## src/rtl/bridge_cmd_pkg.sv

```systemverilog
// Shared definitions for the host command handler: command, result and
// status codes, FSM states and the decoded-operation type.
package bridge_cmd_pkg;

    localparam logic [15:0] CMD_STATUS       = 16'h0000;
    localparam logic [15:0] CMD_RESET_ENTER  = 16'h0010;
    localparam logic [15:0] CMD_RESET_EXIT   = 16'h0011;
    localparam logic [15:0] CMD_SLOT_UPDATE  = 16'h008A;
    localparam logic [15:0] CMD_ALL_COMPLETE = 16'h008F;
    localparam logic [15:0] CMD_RTC          = 16'h0090;

    localparam logic [15:0] RES_OK      = 16'h0000;
    localparam logic [15:0] RES_UNKNOWN = 16'h0001;
    localparam logic [15:0] RES_TIMEOUT = 16'h0002;

    localparam logic [31:0] STATUS_BOOTING = 32'h0000_0001;
    localparam logic [31:0] STATUS_RUNNING = 32'h0000_0003;

    typedef enum logic [2:0] {
        ST_IDLE,
        ST_ACK,
        ST_EXEC,
        ST_WAIT,
        ST_DONE
    } state_t;

    typedef enum logic [2:0] {
        OP_STATUS,
        OP_RESET_ENTER,
        OP_RESET_EXIT,
        OP_SLOT_UPDATE,
        OP_ALL_COMPLETE,
        OP_RTC,
        OP_UNKNOWN
    } op_t;

    function automatic op_t decode_cmd(input logic [15:0] word);
        op_t op;
        case (word)
            CMD_STATUS:       op = OP_STATUS;
            CMD_RESET_ENTER:  op = OP_RESET_ENTER;
            CMD_RESET_EXIT:   op = OP_RESET_EXIT;
            CMD_SLOT_UPDATE:  op = OP_SLOT_UPDATE;
            CMD_ALL_COMPLETE: op = OP_ALL_COMPLETE;
            CMD_RTC:          op = OP_RTC;
            default:          op = OP_UNKNOWN;
        endcase
        return op;
    endfunction

    // Word 0 sits in the MSBs of the 128-bit parameter block.
    function automatic logic [31:0] param_word(input logic [127:0] p, input logic [1:0] n);
        logic [31:0] w;
        case (n)
            2'd0:    w = p[127:96];
            2'd1:    w = p[95:64];
            2'd2:    w = p[63:32];
            default: w = p[31:0];
        endcase
        return w;
    endfunction

endpackage

```

## src/rtl/bridge_driver_if.sv

```systemverilog
// Command channel between the host driver and the command handler.
// valid/word/param come from the driver; ack, progress, done, result and
// response come back from the handler (ack and done are one-cycle pulses).
interface bridge_driver_if;
    logic         valid;
    logic [15:0]  word;
    logic [127:0] param;
    logic         ack;
    logic [15:0]  progress;
    logic         done;
    logic [15:0]  result;
    logic [127:0] response;

    modport master (
        output valid, word, param,
        input  ack, progress, done, result, response
    );

    modport slave (
        input  valid, word, param,
        output ack, progress, done, result, response
    );
endinterface

```

## src/rtl/bridge_host_cmd_handler.sv

```systemverilog
// Host command handler: accepts one command at a time, acknowledges it,
// executes it (optionally waiting for core boot) and reports completion.
module bridge_host_cmd_handler
    import bridge_cmd_pkg::*;
#(
    parameter logic [15:0] WAIT_TIMEOUT = 16'd1000
) (
    input  logic        clk,
    input  logic        reset_n,
    bridge_driver_if.slave cmd,
    input  logic        core_ready,
    output logic        in_reset,
    output logic        slot_upd_valid,
    output logic [15:0] slot_upd_id,
    output logic [31:0] slot_upd_size,
    output logic        slot_all_complete,
    output logic        rtc_valid,
    output logic [31:0] rtc_epoch,
    output logic [31:0] rtc_date,
    output logic [31:0] rtc_time,
    output state_t      dbg_state
);

    state_t        r_state;
    logic [15:0]   r_word;
    logic [31:0]   r_pw0;
    logic [31:0]   r_pw1;
    logic [31:0]   r_pw2;
    op_t           r_op;
    logic          r_exec_dec;
    logic [15:0]   r_wait_cnt;
    logic [15:0]   r_result;
    logic [127:0]  r_response;
    logic          r_in_reset;
    logic          r_slot_upd_valid;
    logic [15:0]   r_slot_upd_id;
    logic [31:0]   r_slot_upd_size;
    logic          r_slot_all_complete;
    logic          r_rtc_valid;
    logic [31:0]   r_rtc_epoch;
    logic [31:0]   r_rtc_date;
    logic [31:0]   r_rtc_time;

    state_t        w_next_state;
    logic [15:0]   w_done_result;
    logic [127:0]  w_done_response;

    // EXEC spends its first cycle registering the decode and acts in the
    // second, giving a fixed four-cycle valid-to-done latency.
    always_comb begin
        w_next_state    = r_state;
        w_done_result   = RES_OK;
        w_done_response = '0;
        case (r_state)
            ST_IDLE: begin
                if (cmd.valid) w_next_state = ST_ACK;
            end
            ST_ACK: w_next_state = ST_EXEC;
            ST_EXEC: begin
                if (r_exec_dec) begin
                    case (r_op)
                        OP_RESET_EXIT: w_next_state = ST_WAIT;
                        OP_STATUS: begin
                            w_next_state    = ST_DONE;
                            w_done_response = {((r_in_reset || !core_ready) ?
                                                STATUS_BOOTING : STATUS_RUNNING), 96'h0};
                        end
                        OP_UNKNOWN: begin
                            w_next_state  = ST_DONE;
                            w_done_result = RES_UNKNOWN;
                        end
                        default: w_next_state = ST_DONE;
                    endcase
                end
            end
            ST_WAIT: begin
                if (core_ready) begin
                    w_next_state = ST_DONE;
                end else if (r_wait_cnt == WAIT_TIMEOUT) begin
                    w_next_state  = ST_DONE;
                    w_done_result = RES_TIMEOUT;
                end
            end
            ST_DONE: w_next_state = ST_IDLE;
            default: w_next_state = ST_IDLE;
        endcase
    end

    always_ff @(posedge clk) begin
        if (!reset_n) begin
            r_state             <= ST_IDLE;
            r_word              <= '0;
            r_pw0               <= '0;
            r_pw1               <= '0;
            r_pw2               <= '0;
            r_op                <= OP_STATUS;
            r_exec_dec          <= 1'b0;
            r_wait_cnt          <= '0;
            r_result            <= '0;
            r_response          <= '0;
            r_in_reset          <= 1'b1;
            r_slot_upd_valid    <= 1'b0;
            r_slot_upd_id       <= '0;
            r_slot_upd_size     <= '0;
            r_slot_all_complete <= 1'b0;
            r_rtc_valid         <= 1'b0;
            r_rtc_epoch         <= '0;
            r_rtc_date          <= '0;
            r_rtc_time          <= '0;
        end else begin
            r_state             <= w_next_state;
            r_slot_upd_valid    <= 1'b0;
            r_slot_all_complete <= 1'b0;
            r_rtc_valid         <= 1'b0;
            case (r_state)
                ST_IDLE: begin
                    if (cmd.valid) begin
                        r_word <= cmd.word;
                        r_pw0  <= param_word(cmd.param, 2'd0);
                        r_pw1  <= param_word(cmd.param, 2'd1);
                        r_pw2  <= param_word(cmd.param, 2'd2);
                    end
                end
                ST_ACK: r_exec_dec <= 1'b0;
                ST_EXEC: begin
                    r_exec_dec <= 1'b1;
                    if (!r_exec_dec) begin
                        r_op <= decode_cmd(r_word);
                    end else begin
                        // Side-effect pulses are registered here so they land in DONE.
                        case (r_op)
                            OP_RESET_ENTER: r_in_reset <= 1'b1;
                            OP_RESET_EXIT: begin
                                r_in_reset <= 1'b0;
                                r_wait_cnt <= '0;
                            end
                            OP_SLOT_UPDATE: begin
                                r_slot_upd_valid <= 1'b1;
                                r_slot_upd_id    <= r_pw0[15:0];
                                r_slot_upd_size  <= r_pw1;
                            end
                            OP_ALL_COMPLETE: r_slot_all_complete <= 1'b1;
                            OP_RTC: begin
                                r_rtc_valid <= 1'b1;
                                r_rtc_epoch <= r_pw0;
                                r_rtc_date  <= r_pw1;
                                r_rtc_time  <= r_pw2;
                            end
                            default: ;
                        endcase
                    end
                end
                ST_WAIT: begin
                    if (w_next_state == ST_WAIT && r_wait_cnt != 16'hFFFF)
                        r_wait_cnt <= r_wait_cnt + 16'd1;
                end
                default: ;
            endcase
            if (w_next_state == ST_DONE) begin
                r_result   <= w_done_result;
                r_response <= w_done_response;
            end
        end
    end

    assign cmd.ack           = (r_state == ST_ACK);
    assign cmd.done          = (r_state == ST_DONE);
    assign cmd.progress      = (r_state == ST_WAIT) ? r_wait_cnt : 16'h0000;
    assign cmd.result        = r_result;
    assign cmd.response      = r_response;
    assign in_reset          = r_in_reset;
    assign slot_upd_valid    = r_slot_upd_valid;
    assign slot_upd_id       = r_slot_upd_id;
    assign slot_upd_size     = r_slot_upd_size;
    assign slot_all_complete = r_slot_all_complete;
    assign rtc_valid         = r_rtc_valid;
    assign rtc_epoch         = r_rtc_epoch;
    assign rtc_date          = r_rtc_date;
    assign rtc_time          = r_rtc_time;
    assign dbg_state         = r_state;

endmodule

```

## src/flat_wrapper.sv

```systemverilog
// flat-port wrapper written by rule: the top's interface ports become plain ports
module bridge_host_cmd_handler_flat import bridge_cmd_pkg::*;
#(
    parameter logic [15:0] WAIT_TIMEOUT = 16'd1000
)
  (clk, reset_n, core_ready, in_reset, slot_upd_valid, slot_upd_id, slot_upd_size, slot_all_complete, rtc_valid, rtc_epoch, rtc_date, rtc_time, dbg_state, cmd_valid, cmd_word, cmd_param, cmd_ack, cmd_progress, cmd_done, cmd_result, cmd_response);
  bridge_driver_if cmd_i ();
  input  logic clk;
  input  logic reset_n;
  input  logic core_ready;
  output logic in_reset;
  output logic slot_upd_valid;
  output logic [15:0] slot_upd_id;
  output logic [31:0] slot_upd_size;
  output logic slot_all_complete;
  output logic rtc_valid;
  output logic [31:0] rtc_epoch;
  output logic [31:0] rtc_date;
  output logic [31:0] rtc_time;
  output state_t dbg_state;
  input wire logic [$bits(cmd_i.valid)-1:0] cmd_valid;
  input wire logic [$bits(cmd_i.word)-1:0] cmd_word;
  input wire logic [$bits(cmd_i.param)-1:0] cmd_param;
  output wire logic [$bits(cmd_i.ack)-1:0] cmd_ack;
  output wire logic [$bits(cmd_i.progress)-1:0] cmd_progress;
  output wire logic [$bits(cmd_i.done)-1:0] cmd_done;
  output wire logic [$bits(cmd_i.result)-1:0] cmd_result;
  output wire logic [$bits(cmd_i.response)-1:0] cmd_response;
  assign cmd_i.valid = cmd_valid;
  assign cmd_i.word = cmd_word;
  assign cmd_i.param = cmd_param;
  assign cmd_ack = cmd_i.ack;
  assign cmd_progress = cmd_i.progress;
  assign cmd_done = cmd_i.done;
  assign cmd_result = cmd_i.result;
  assign cmd_response = cmd_i.response;
  bridge_host_cmd_handler #(.WAIT_TIMEOUT(WAIT_TIMEOUT)) u_core (.clk(clk), .reset_n(reset_n), .cmd(cmd_i), .core_ready(core_ready), .in_reset(in_reset), .slot_upd_valid(slot_upd_valid), .slot_upd_id(slot_upd_id), .slot_upd_size(slot_upd_size), .slot_all_complete(slot_all_complete), .rtc_valid(rtc_valid), .rtc_epoch(rtc_epoch), .rtc_date(rtc_date), .rtc_time(rtc_time), .dbg_state(dbg_state));
endmodule
```

## config.mk

```make
export PLATFORM = ihp-sg13g2
export DESIGN_NAME = bridge_host_cmd_handler_flat
export DESIGN_NICKNAME = d
export VERILOG_FILES = /design/src/rtl/bridge_cmd_pkg.sv /design/src/rtl/bridge_driver_if.sv /design/src/rtl/bridge_host_cmd_handler.sv /design/src/flat_wrapper.sv
export SDC_FILE = /design/constraint.sdc
export NUM_CORES = 1
export LEC_CHECK = 0
export BUFFER_PORTS_ARGS = -buffer_cell sg13g2_buf_2
export CORE_ASPECT_RATIO = 0.8
export CORE_MARGIN = 22
export CORE_UTILIZATION = 52
export DETAILED_ROUTE_END_ITERATION = 12
export HOLD_SLACK_MARGIN = 0.03
export PLACE_DENSITY_LB_ADDON = 0.05
export SLEW_MARGIN = 15
export SYNTH_ARGS = -nofsm -noshare
export SYNTH_HDL_FRONTEND = slang
export SYNTH_SLANG_ARGS = --single-unit
```

## constraint.sdc

```tcl
create_clock -name clk -period 1.75 [get_ports clk]
set_clock_uncertainty 0.15 [all_clocks]
set_input_delay 0.175 -clock clk [delete_from_list [all_inputs] [get_ports clk]]
set_output_delay 0.175 -clock clk [all_outputs]
set_load 0.02 [all_outputs]
```

==> flow_metrics.py, run 1 <==
metrics = {
    "placed_design": {
        "dpl.hpwl_mm": 44.7,
        "gp_congestion": 0.626,
        "place.port_buffers": 288,
    },
    "timing": {
        "worst_pin_slew_ns": 0.388,
        "drv_fanout": 0,
        "slew_headroom_pct": 84.5,
        "period_needed_ns": 1.64,
        "drv_slew": 0,
        "fmax_mhz": 610,
        "fin_crit_sh_pct": 93.6,
        "holdWs_ns": 0.135,
        "hold_violations": 0,
        "setup_viol": 0,
    },
    "pwr": {
        "p_int_uw": 13400,
        "finalPower_uw": 16000,
        "pwr-share-seq_pct": 57.8,
        "swShare_pct": 16.1,
        "combPwrFrac_pct": 7.0,
        "pwr-share-clk_pct": 35.1,
        "p_per_area_nw_per_um2": 475,
        "p_leak_uw": 1.07,
        "power.net_switching_uw": 2570,
        "ir_worst_vdd_v": 0.00732,
    },
    "global_routing": {
        "grt.metal2_usage_pct": 26.3,
        "grt_pass1_vias": 11300,
        "gr-total-overflow": 0,
        "grt_max_degree": 9,
        "use_metal4_pct": 0.212,
        "grt_pass1_wl_mm": 83.3,
        "grt_use_metal3_pct": 16.5,
        "antenna_found_initial": 0,
        "grt.total_usage_pct": 10.5,
        "top_usage_layer": "Metal2",
    },
    "layout": {
        "area_growth_pct": 36.1,
        "antenna_cells": 0,
        "fillers": 2085,
        "final_common_cell": "buf_2",
        "final_cell_mix": "317 x buf_2, 287 x dfrbpq_1, 287 x tiehi",
        "drive_above_1_share_pct": 18.2,
        "num-nets-final": 2276,
    },
    "worst_setup_path": {
        "end_kind": "output port",
        "slowest_stage": "nor2_1",
        "cp_cell_sequence": "inv_1, buf_1, nor2_1, and2_1, buf_2",
        "crit_fanout": 7,
        "cp.required_ns": 1.42,
        "slowest_delay_ns": 0.28,
        "cp.arrival_ns": 1.31,
        "path_class": "reg -> out",
        "start_kind": "flop",
    },
    "synth": {
        "avgSynthCellArea_um2": 18.5,
        "yosys_warnings": 1,
        "synth_flop_cell": "dfrbpq_1",
        "postSynthCellCount": 1338,
        "ys_seq_elements": 287,
        "syn_area_um2": 24800,
        "seq_area_frac_synth_pct": 56.8,
        "ys_types": 33,
    },
    "outcome": {
        "outcome": "complete, no violations",
    },
    "detailed_routing": {
        "routed-via-count": 10500,
        "drt_first_pass_iters": 5,
        "wl_per_cell_um": 26.7,
        "drt_wl_total_mm": 56.9,
        "drt-initial-drc-count": 537,
        "drc": 0,
        "ant_nets": 0,
        "vias_per_cell": 4.95,
    },
    "clock_network": {
        "cts_tree": "done",
        "clock_latency_ns": 0.31,
        "clockRootBuffer": "buf_8",
        "cts_buffer_depth": 3,
        "clkSlewWorstSetupHoldPaths_ns": 0.03,
        "numCtsBuffers": 45,
        "htreeDepth": 3,
        "clock-sinks": 287,
    },
    "job": {
        "maxCapViolations": 0,
    },
    "floorplanning": {
        "die_h_um": 239,
        "core_area_um2": 46900,
        "die_x_um": 288,
        "rows": 51,
        "start_util_pct": 52.8,
        "taps": 0,
        "io_pins": 461,
        "dieArea_um2": 68900,
    },
    "min_path": {
        "hold_class": "reg -> reg",
    },
}
-- area by class of cell --
cell class	instances	area [um^2]	area share (%)
Clock inverter	1	5.44	0.0162
Multi-Input combinational cell	793	8610	25.6
Tie cell	427	3100	9.20
Timing Repair Buffer	553	5750	17.1
Clock buffer	49	2030	6.02
Inverter	21	114	0.339
Sequential cell	287	14100	41.8
-- timing repair --
item,in CTS,in global routing
pin swaps,0,2
hold endpoints to repair,114,0
hold buffers,114,0
endpoints found under the setup margin,43,86
setup buffers,0,7
gates resized for setup,1,8
-- through the flow --
stage	cells	area, um^2	TNS [ns]	utilization [%]	worst slack, ns
4_1_cts	2124	33600	0	71.6	0.00915
6_report	2131	33700	0	71.8	0.112
3_3_place_gp	1960	29700	-0.262	63.3	-0.0246
2_1_floorplan	1763	27800	0	-	0.250
5_1_grt	2131	33700	-0.0941	71.8	-0.0215
3_5_place_dp	1960	29700	-0.806	63.3	-0.0522
-- critical path, delay by kind of cell (launching register included) --
| kind | cells | cell delay, ns |
|---|---|---|
| and+or+nand+nor | 2 | 0.44 |
| buffers and inverters | 3 | 0.31 |
| DFF | 1 | 0.26 |
-- metal layers --
layer   vias to the layer above  part of all wire, %  wire length, um
Metal3                      142                   44            24800
Metal1                     5675                    -                -
Metal4                        3                  1.9             1060
Metal2                     4729                   54            31000
Metal5                        -                0.012                7
-- power groups by stage --
stage	Clock (uW)	Combinational (uW)	Sequential (uW)
global route	5860	1220	9260
floorplan	0	752	9280
detailed placement	0	921	9320
global placement	0	908	9310
CTS	5650	1090	9240
finish	5610	1130	9240
-- flip-flops by register name, indices dropped and copies added (netlist names), 2 cells and up --
register and flops:
u_core.r_pw2 32, u_core.rtc_epoch 32, u_core.rtc_date 32, u_core.r_op 3, u_core.r_pw1 32, u_core.r_pw0 32
u_core.r_word 16, u_core.slot_upd_id 16, u_core.rtc_time 32, u_core.r_wait_cnt 16, u_core.cmd.result 2, u_core.dbg_state 3
u_core.cmd.response 2, u_core.slot_upd_size 32
-- worst paths after layout --
path,start,endpoint,slack (ns),depth (start not counted)
max,u_core.dbg_state[0],cmd_progress[10],0.11,5
max reg2reg,u_core.dbg_state[1],u_core.rtc_time[21],0.12,9
min,u_core.r_pw2[28],u_core.rtc_time[28],0.14,2
min reg2reg,u_core.r_pw2[28],u_core.rtc_time[28],0.14,2
-- synthesized netlist by cell type, types with 2 or more instances --
cell type | number | share of area, %
a21o_1 | 2 | 0.10
a21oi_1 | 117 | 4.3
a221oi_1 | 16 | 0.94
and2_1 | 171 | 6.3
and3_1 | 3 | 0.15
and4_1 | 2 | 0.12
buf_1 | 187 | 5.5
buf_2 | 27 | 0.99
buf_4 | 17 | 1.0
buf_8 | 3 | 0.29
dfrbpq_1 | 287 | 57
inv_1 | 21 | 0.46
mux2_1 | 160 | 12
nand2_1 | 115 | 3.4
nand2b_1 | 99 | 3.6
nand3_1 | 11 | 0.40
nand3b_1 | 2 | 0.10
nand4_1 | 14 | 0.62
nor2_1 | 31 | 0.91
nor2b_1 | 3 | 0.11
nor3_1 | 9 | 0.33
nor4_1 | 4 | 0.18
nor4_2 | 2 | 0.18
o21ai_1 | 24 | 0.88
or4_1 | 3 | 0.18
-- kinds of logic after synthesis --
logic type	synth area share, %
buf+inv	8.40
simple gates	16.8
mux	11.7
compound gates	6.21
other cells	0.0586
flops	56.8
Note: power is estimated with default switching activity, not from simulation.
==> run 2, diff against run 1 <==
--- a/config.mk
+++ b/config.mk
@@ -11,7 +11,7 @@
 export CORE_UTILIZATION = 52
 export DETAILED_ROUTE_END_ITERATION = 12
 export HOLD_SLACK_MARGIN = 0.03
-export PLACE_DENSITY_LB_ADDON = 0.05
+export PLACE_DENSITY = 0.82
 export SLEW_MARGIN = 15
 export SYNTH_ARGS = -nofsm -noshare
 export SYNTH_HDL_FRONTEND = slang
==> run 2 against run 1 <==
Against the previous run:
- utilization is 0.14 points higher
- global-route usage is 0.50 points higher
- sequential cell count stayed put
- combinational power hardly changed
- critical path depth is 3 higher
- cell count stayed put
- largest power group unchanged
==> flow_metrics.py, run 2 (synthesis results as in run 1) <==
metrics = {
    "outcome": {
        "outcome": "complete, no violations",
    },
    "timing": {
        "slew_headroom_pct": 83.9,
        "drv_slew": 0,
        "period_needed_ns": 1.64,
        "worst_pin_slew_ns": 0.404,
        "fmax_mhz": 610,
        "setup_viol": 0,
        "holdWs_ns": 0.142,
        "drv_fanout": 0,
        "hold_violations": 0,
        "fin_crit_sh_pct": 93.7,
    },
    "layout": {
        "final_common_cell": "buf_2",
        "area_growth_pct": 36.3,
        "drive_above_1_share_pct": 18.1,
        "antenna_cells": 0,
        "post-route-cell-area_um2": 33700,
        "multi_input_area_um2": 8620,
        "final_cell_mix": "311 x buf_2, 287 x dfrbpq_1, 287 x tiehi",
        "fillers": 1950,
        "ff_latch_area_um2": 14100,
        "num-nets-final": 2276,
    },
    "worst_setup_path": {
        "crit_fanout": 8,
        "end_kind": "flop",
        "rr_worst_depth": 8,
        "timing.rr.end": "u_core.rtc_time[4]",
        "path_class": "reg -> reg",
        "cp.arrival_ns": 1.66,
        "cp.required_ns": 1.77,
        "r2r_start": "u_core.dbg_state[0]",
        "start_kind": "flop",
        "r2r_slack_ns": 0.11,
    },
    "clock_network": {
        "htreeDepth": 3,
        "numCtsBuffers": 45,
        "clock-sinks": 287,
        "clockRootBuffer": "buf_8",
        "cts_tree": "done",
        "cts_buffer_depth": 3,
        "clock_latency_ns": 0.31,
        "clkSlewWorstSetupHoldPaths_ns": 0.03,
    },
    "pwr": {
        "p_per_area_nw_per_um2": 474,
        "ir_worst_vdd_v": 0.00825,
        "p_leak_uw": 1.09,
    },
    "placed_design": {
        "gp_congestion": 0.595,
        "place_area_um2": 29800,
        "place.port_buffers": 288,
        "dpl.hpwl_mm": 45.9,
    },
    "min_path": {
        "hold_class": "reg -> reg",
        "worstHoldStart": "u_core.r_pw2[21]",
        "min_to": "u_core.rtc_time[21]",
        "min_path_cells": 2,
    },
    "floorplanning": {
        "taps": 0,
        "rows": 51,
        "die_h_um": 239,
        "start_util_pct": 52.8,
        "dieArea_um2": 68900,
        "core_area_um2": 46900,
        "die_x_um": 288,
        "io_pins": 461,
    },
    "detailed_routing": {
        "drt-metal2-wl_mm": 33.5,
        "wl_metal3_mm": 23.5,
        "drt_wl_total_mm": 59.4,
        "drt_first_pass_iters": 5,
        "vias_per_cell": 5.19,
        "drt-initial-drc-count": 532,
        "drc": 0,
        "ant_nets": 0,
        "metal4RoutedLength_mm": 2.33,
        "wl_per_cell_um": 27.9,
        "routed-via-count": 11100,
    },
    "global_routing": {
        "grt_pass1_vias": 11400,
        "grt_pass1_wl_mm": 87.2,
        "grt.total_usage_pct": 11.0,
        "gr-total-overflow": 0,
        "grt_max_degree": 9,
        "antenna_found_initial": 0,
    },
    "job": {
        "maxCapViolations": 0,
    },
}
[run 2: changes by cell type in the layout (fill, tap and decap cells not counted)]
cell    before  now
nor2_2       0    1
buf_4        9    8
buf_1      109  111
buf_8       13   18
buf_2      317  311
nor2_1      31   30
[run 2: through the flow]
stage / TNS, ns / utilization, % / power [uW] / setup slack (ns) / std cells
after detailed placement: 0 / 63.5 / 10200 / 0.152 / 1966
after floorplan: 0 / - / 10000 / 0.250 / 1763
after global routing: -0.00120 / 71.9 / 16300 / -0.00120 / 2131
after CTS: 0 / 71.9 / 16000 / 0.0106 / 2131
final: 0 / 71.9 / 16000 / 0.111 / 2131
after global placement: 0 / 63.5 / 10200 / 0.181 / 1966
[run 2: worst max-delay path: stages, from the launching register on]
cell and delay (ns):
dfrbpq_1 0.22, inv_1 0.14, nand4_1 0.22, nor3_2 0.14
buf_8 0.13, buf_1 0.14, buf_1 0.17, nand2_1 0.10
a21oi_1 0.08
[run 2: final cells by class]
class / instances / area share, %
clock buffer: 49 / 6.01
clock inverter: 1 / 0.0161
inverter: 21 / 0.339
multi-input combinational: 793 / 25.5
sequential: 287 / 41.7
tie: 427 / 9.18
timing repair buffer: 553 / 17.2
[run 2: what timing repair did]
item	CTS	global route
endpoints found under the hold margin	114	0
hold buffers	114	0
endpoints found under the setup margin	3	10
setup buffers	1	0
resized for setup	1	6
[run 2: power breakdown]
part           total [uW]  switching (uW)  internal [uW]
registers            9240            94.9           9150
logic                1150             570            578
clock network        5590            1900           3690
total               16000            2560          13400
[run 2: how the worst max path moves through the flow]
stage	startpoint	end	slack [ns]	cells after the start
3_5_place_dp	u_core.r_wait_cnt[6]	u_core.r_wait_cnt[0]	0.15	6
5_1_grt	u_core.dbg_state[0]	u_core.rtc_time[4]	-0.001	8
6_report	u_core.dbg_state[0]	u_core.rtc_time[4]	0.11	8
2_1_floorplan	u_core.dbg_state[2]	u_core.slot_upd_size[22]	0.25	9
3_3_place_gp	u_core.dbg_state[2]	u_core.rtc_time[3]	0.18	8
4_1_cts	u_core.dbg_state[1]	cmd_progress[1]	0.01	7
[run 2: routing by layer]
layer	share of wire (%)	GRT usage, %	up-vias
Metal1	-	-	5696
Metal2	56	28.7	5020
Metal3	40	16.0	344
Metal4	3.9	0.703	2
Metal5	0.025	0	-
==> run 3, diff against run 2 <==
--- a/config.mk
+++ b/config.mk
@@ -11,7 +11,7 @@
 export CORE_UTILIZATION = 52
 export DETAILED_ROUTE_END_ITERATION = 12
 export HOLD_SLACK_MARGIN = 0.03
-export PLACE_DENSITY = 0.82
+export PLACE_DENSITY_LB_ADDON = 0.3
 export SLEW_MARGIN = 15
 export SYNTH_ARGS = -nofsm -noshare
 export SYNTH_HDL_FRONTEND = slang
==> run 3 against run 2 <==
Against the previous run:
- setup slack got worse by 0.023 ns
- total power about the same
- design area decreased by 0.34%
- largest cell class unchanged
- die area unchanged
- utilization decreased by 0.25 points
==> flow_metrics.py, run 3 (synthesis results as in run 1) <==
metrics = {
    "floorplanning": {
        "core_area_um2": 46900,
        "start_util_pct": 52.8,
        "die_h_um": 239,
        "taps": 0,
        "rows": 51,
        "io_pins": 461,
        "die_x_um": 288,
        "dieArea_um2": 68900,
    },
    "timing": {
        "drv_slew": 0,
        "setup_viol": 0,
        "fin_crit_sh_pct": 95.0,
        "hold_violations": 0,
        "slew_headroom_pct": 85.7,
        "worst_pin_slew_ns": 0.358,
        "holdWs_ns": 0.0846,
        "period_needed_ns": 1.66,
        "drv_fanout": 0,
        "fmax_mhz": 602,
    },
    "detailed_routing": {
        "drt_first_pass_iters": 4,
        "routed-via-count": 10800,
        "drt-initial-drc-count": 638,
        "ant_nets": 0,
        "drt_wl_total_mm": 58.6,
        "metal4RoutedLength_mm": 1.89,
        "drc": 0,
        "wl_metal3_mm": 23.7,
        "wl_per_cell_um": 27.5,
        "vias_per_cell": 5.08,
        "drt-metal2-wl_mm": 33.0,
    },
    "global_routing": {
        "antenna_found_initial": 0,
        "gr-total-overflow": 0,
        "grt_max_degree": 9,
        "grt_pass1_vias": 11400,
        "grt_pass1_wl_mm": 86.7,
        "grt.total_usage_pct": 11.0,
    },
    "worst_setup_path": {
        "path_class": "reg -> reg",
        "crit_fanout": 8,
        "cp.required_ns": 1.77,
        "cp.arrival_ns": 1.68,
        "end_kind": "flop",
        "start_kind": "flop",
    },
    "outcome": {
        "outcome": "complete, no violations",
    },
    "clock_network": {
        "htreeDepth": 3,
        "clock-sinks": 287,
        "numCtsBuffers": 45,
        "cts_tree": "done",
        "clkSlewWorstSetupHoldPaths_ns": 0.03,
        "cts_buffer_depth": 3,
        "clock_latency_ns": 0.31,
        "clockRootBuffer": "buf_8",
    },
    "placed_design": {
        "dpl.hpwl_mm": 44.8,
        "place.port_buffers": 288,
        "gp_congestion": 0.599,
    },
    "layout": {
        "utilization_pct": 71.7,
        "multi_input_area_um2": 8620,
        "antenna_cells": 0,
        "final_cell_mix": "302 x buf_2, 287 x dfrbpq_1, 287 x tiehi",
        "ff_latch_area_um2": 14100,
        "fillers": 2055,
        "final_common_cell": "buf_2",
        "area_growth_pct": 35.9,
        "num-nets-final": 2273,
        "drive_above_1_share_pct": 17.6,
    },
    "min_path": {
        "hold_class": "in -> reg",
    },
    "pwr": {
        "ir_worst_vdd_v": 0.00827,
        "p_per_area_nw_per_um2": 476,
        "p_leak_uw": 1.08,
        "finalPower_uw": 16000,
    },
    "job": {
        "maxCapViolations": 0,
    },
}
==> run 3: area by class of cell <==
cell class	count	share of cell area (%)
flip-flops and latches	287	41.8
multi-input cells	793	25.6
repair buffers	550	17.0
tie cells	427	9.22
clock buffers	49	6.03
inverters	21	0.340
clock inverters	1	0.0162
==> run 3: path summary, 6_finish.rpt <==
path	from	to	slack [ns]	depth (start not counted)
max reg2reg	u_core.dbg_state[2]	u_core.rtc_epoch[21]	0.09	8
min	reset_n	u_core.rtc_epoch[4]	0.08	3
min reg2reg	u_core.r_pw2[31]	u_core.rtc_time[31]	0.12	2
max	u_core.dbg_state[2]	u_core.rtc_epoch[21]	0.09	8
==> run 3: report_power, final <==
part	total, uW	switching [uW]	internal [uW]
registers	9240	93.0	9150
clock network	5610	1930	3690
logic	1140	564	572
==> run 3: what timing repair did <==
action / in CTS / in global routing
pin swaps: 1 / 2
gates resized for setup: 0 / 5
hold endpoints to repair: 114 / 0
endpoints found under the setup margin: 4 / 87
hold buffers: 113 / 0
setup buffers: 1 / 4
==> run 3: worst max-delay path, cell delays in order (launching register included) <==
cell      delay [ns]
dfrbpq_1        0.24
nor2b_2         0.11
nand4_1         0.21
nor3_2          0.15
buf_4           0.18
buf_2           0.14
buf_1           0.17
nand2b_1        0.11
a21oi_1         0.06
==> run 3: per-layer routing <==
metal   vias up  part of all wire [%]  track usage, %
Metal1     5677                     -               -
Metal2     4873                    56            28.3
Metal3      264                    40            16.0
Metal4        2                   3.2           0.697
Metal5        -                 0.015               0
==> run 3: stage by stage <==
| stage | std cells | worst slack (ns) | TNS (ns) | cell area, um^2 |
|---|---|---|---|---|
| floorplan | 1763 | 0.250 | 0 | 27800 |
| global placement | 1960 | 0.0536 | 0 | 29700 |
| detailed placement | 1960 | 0.0162 | 0 | 29700 |
| CTS | 2124 | 0.00693 | 0 | 33600 |
| global route | 2128 | -0.0173 | -0.0211 | 33600 |
| finish | 2128 | 0.0877 | 0 | 33600 |
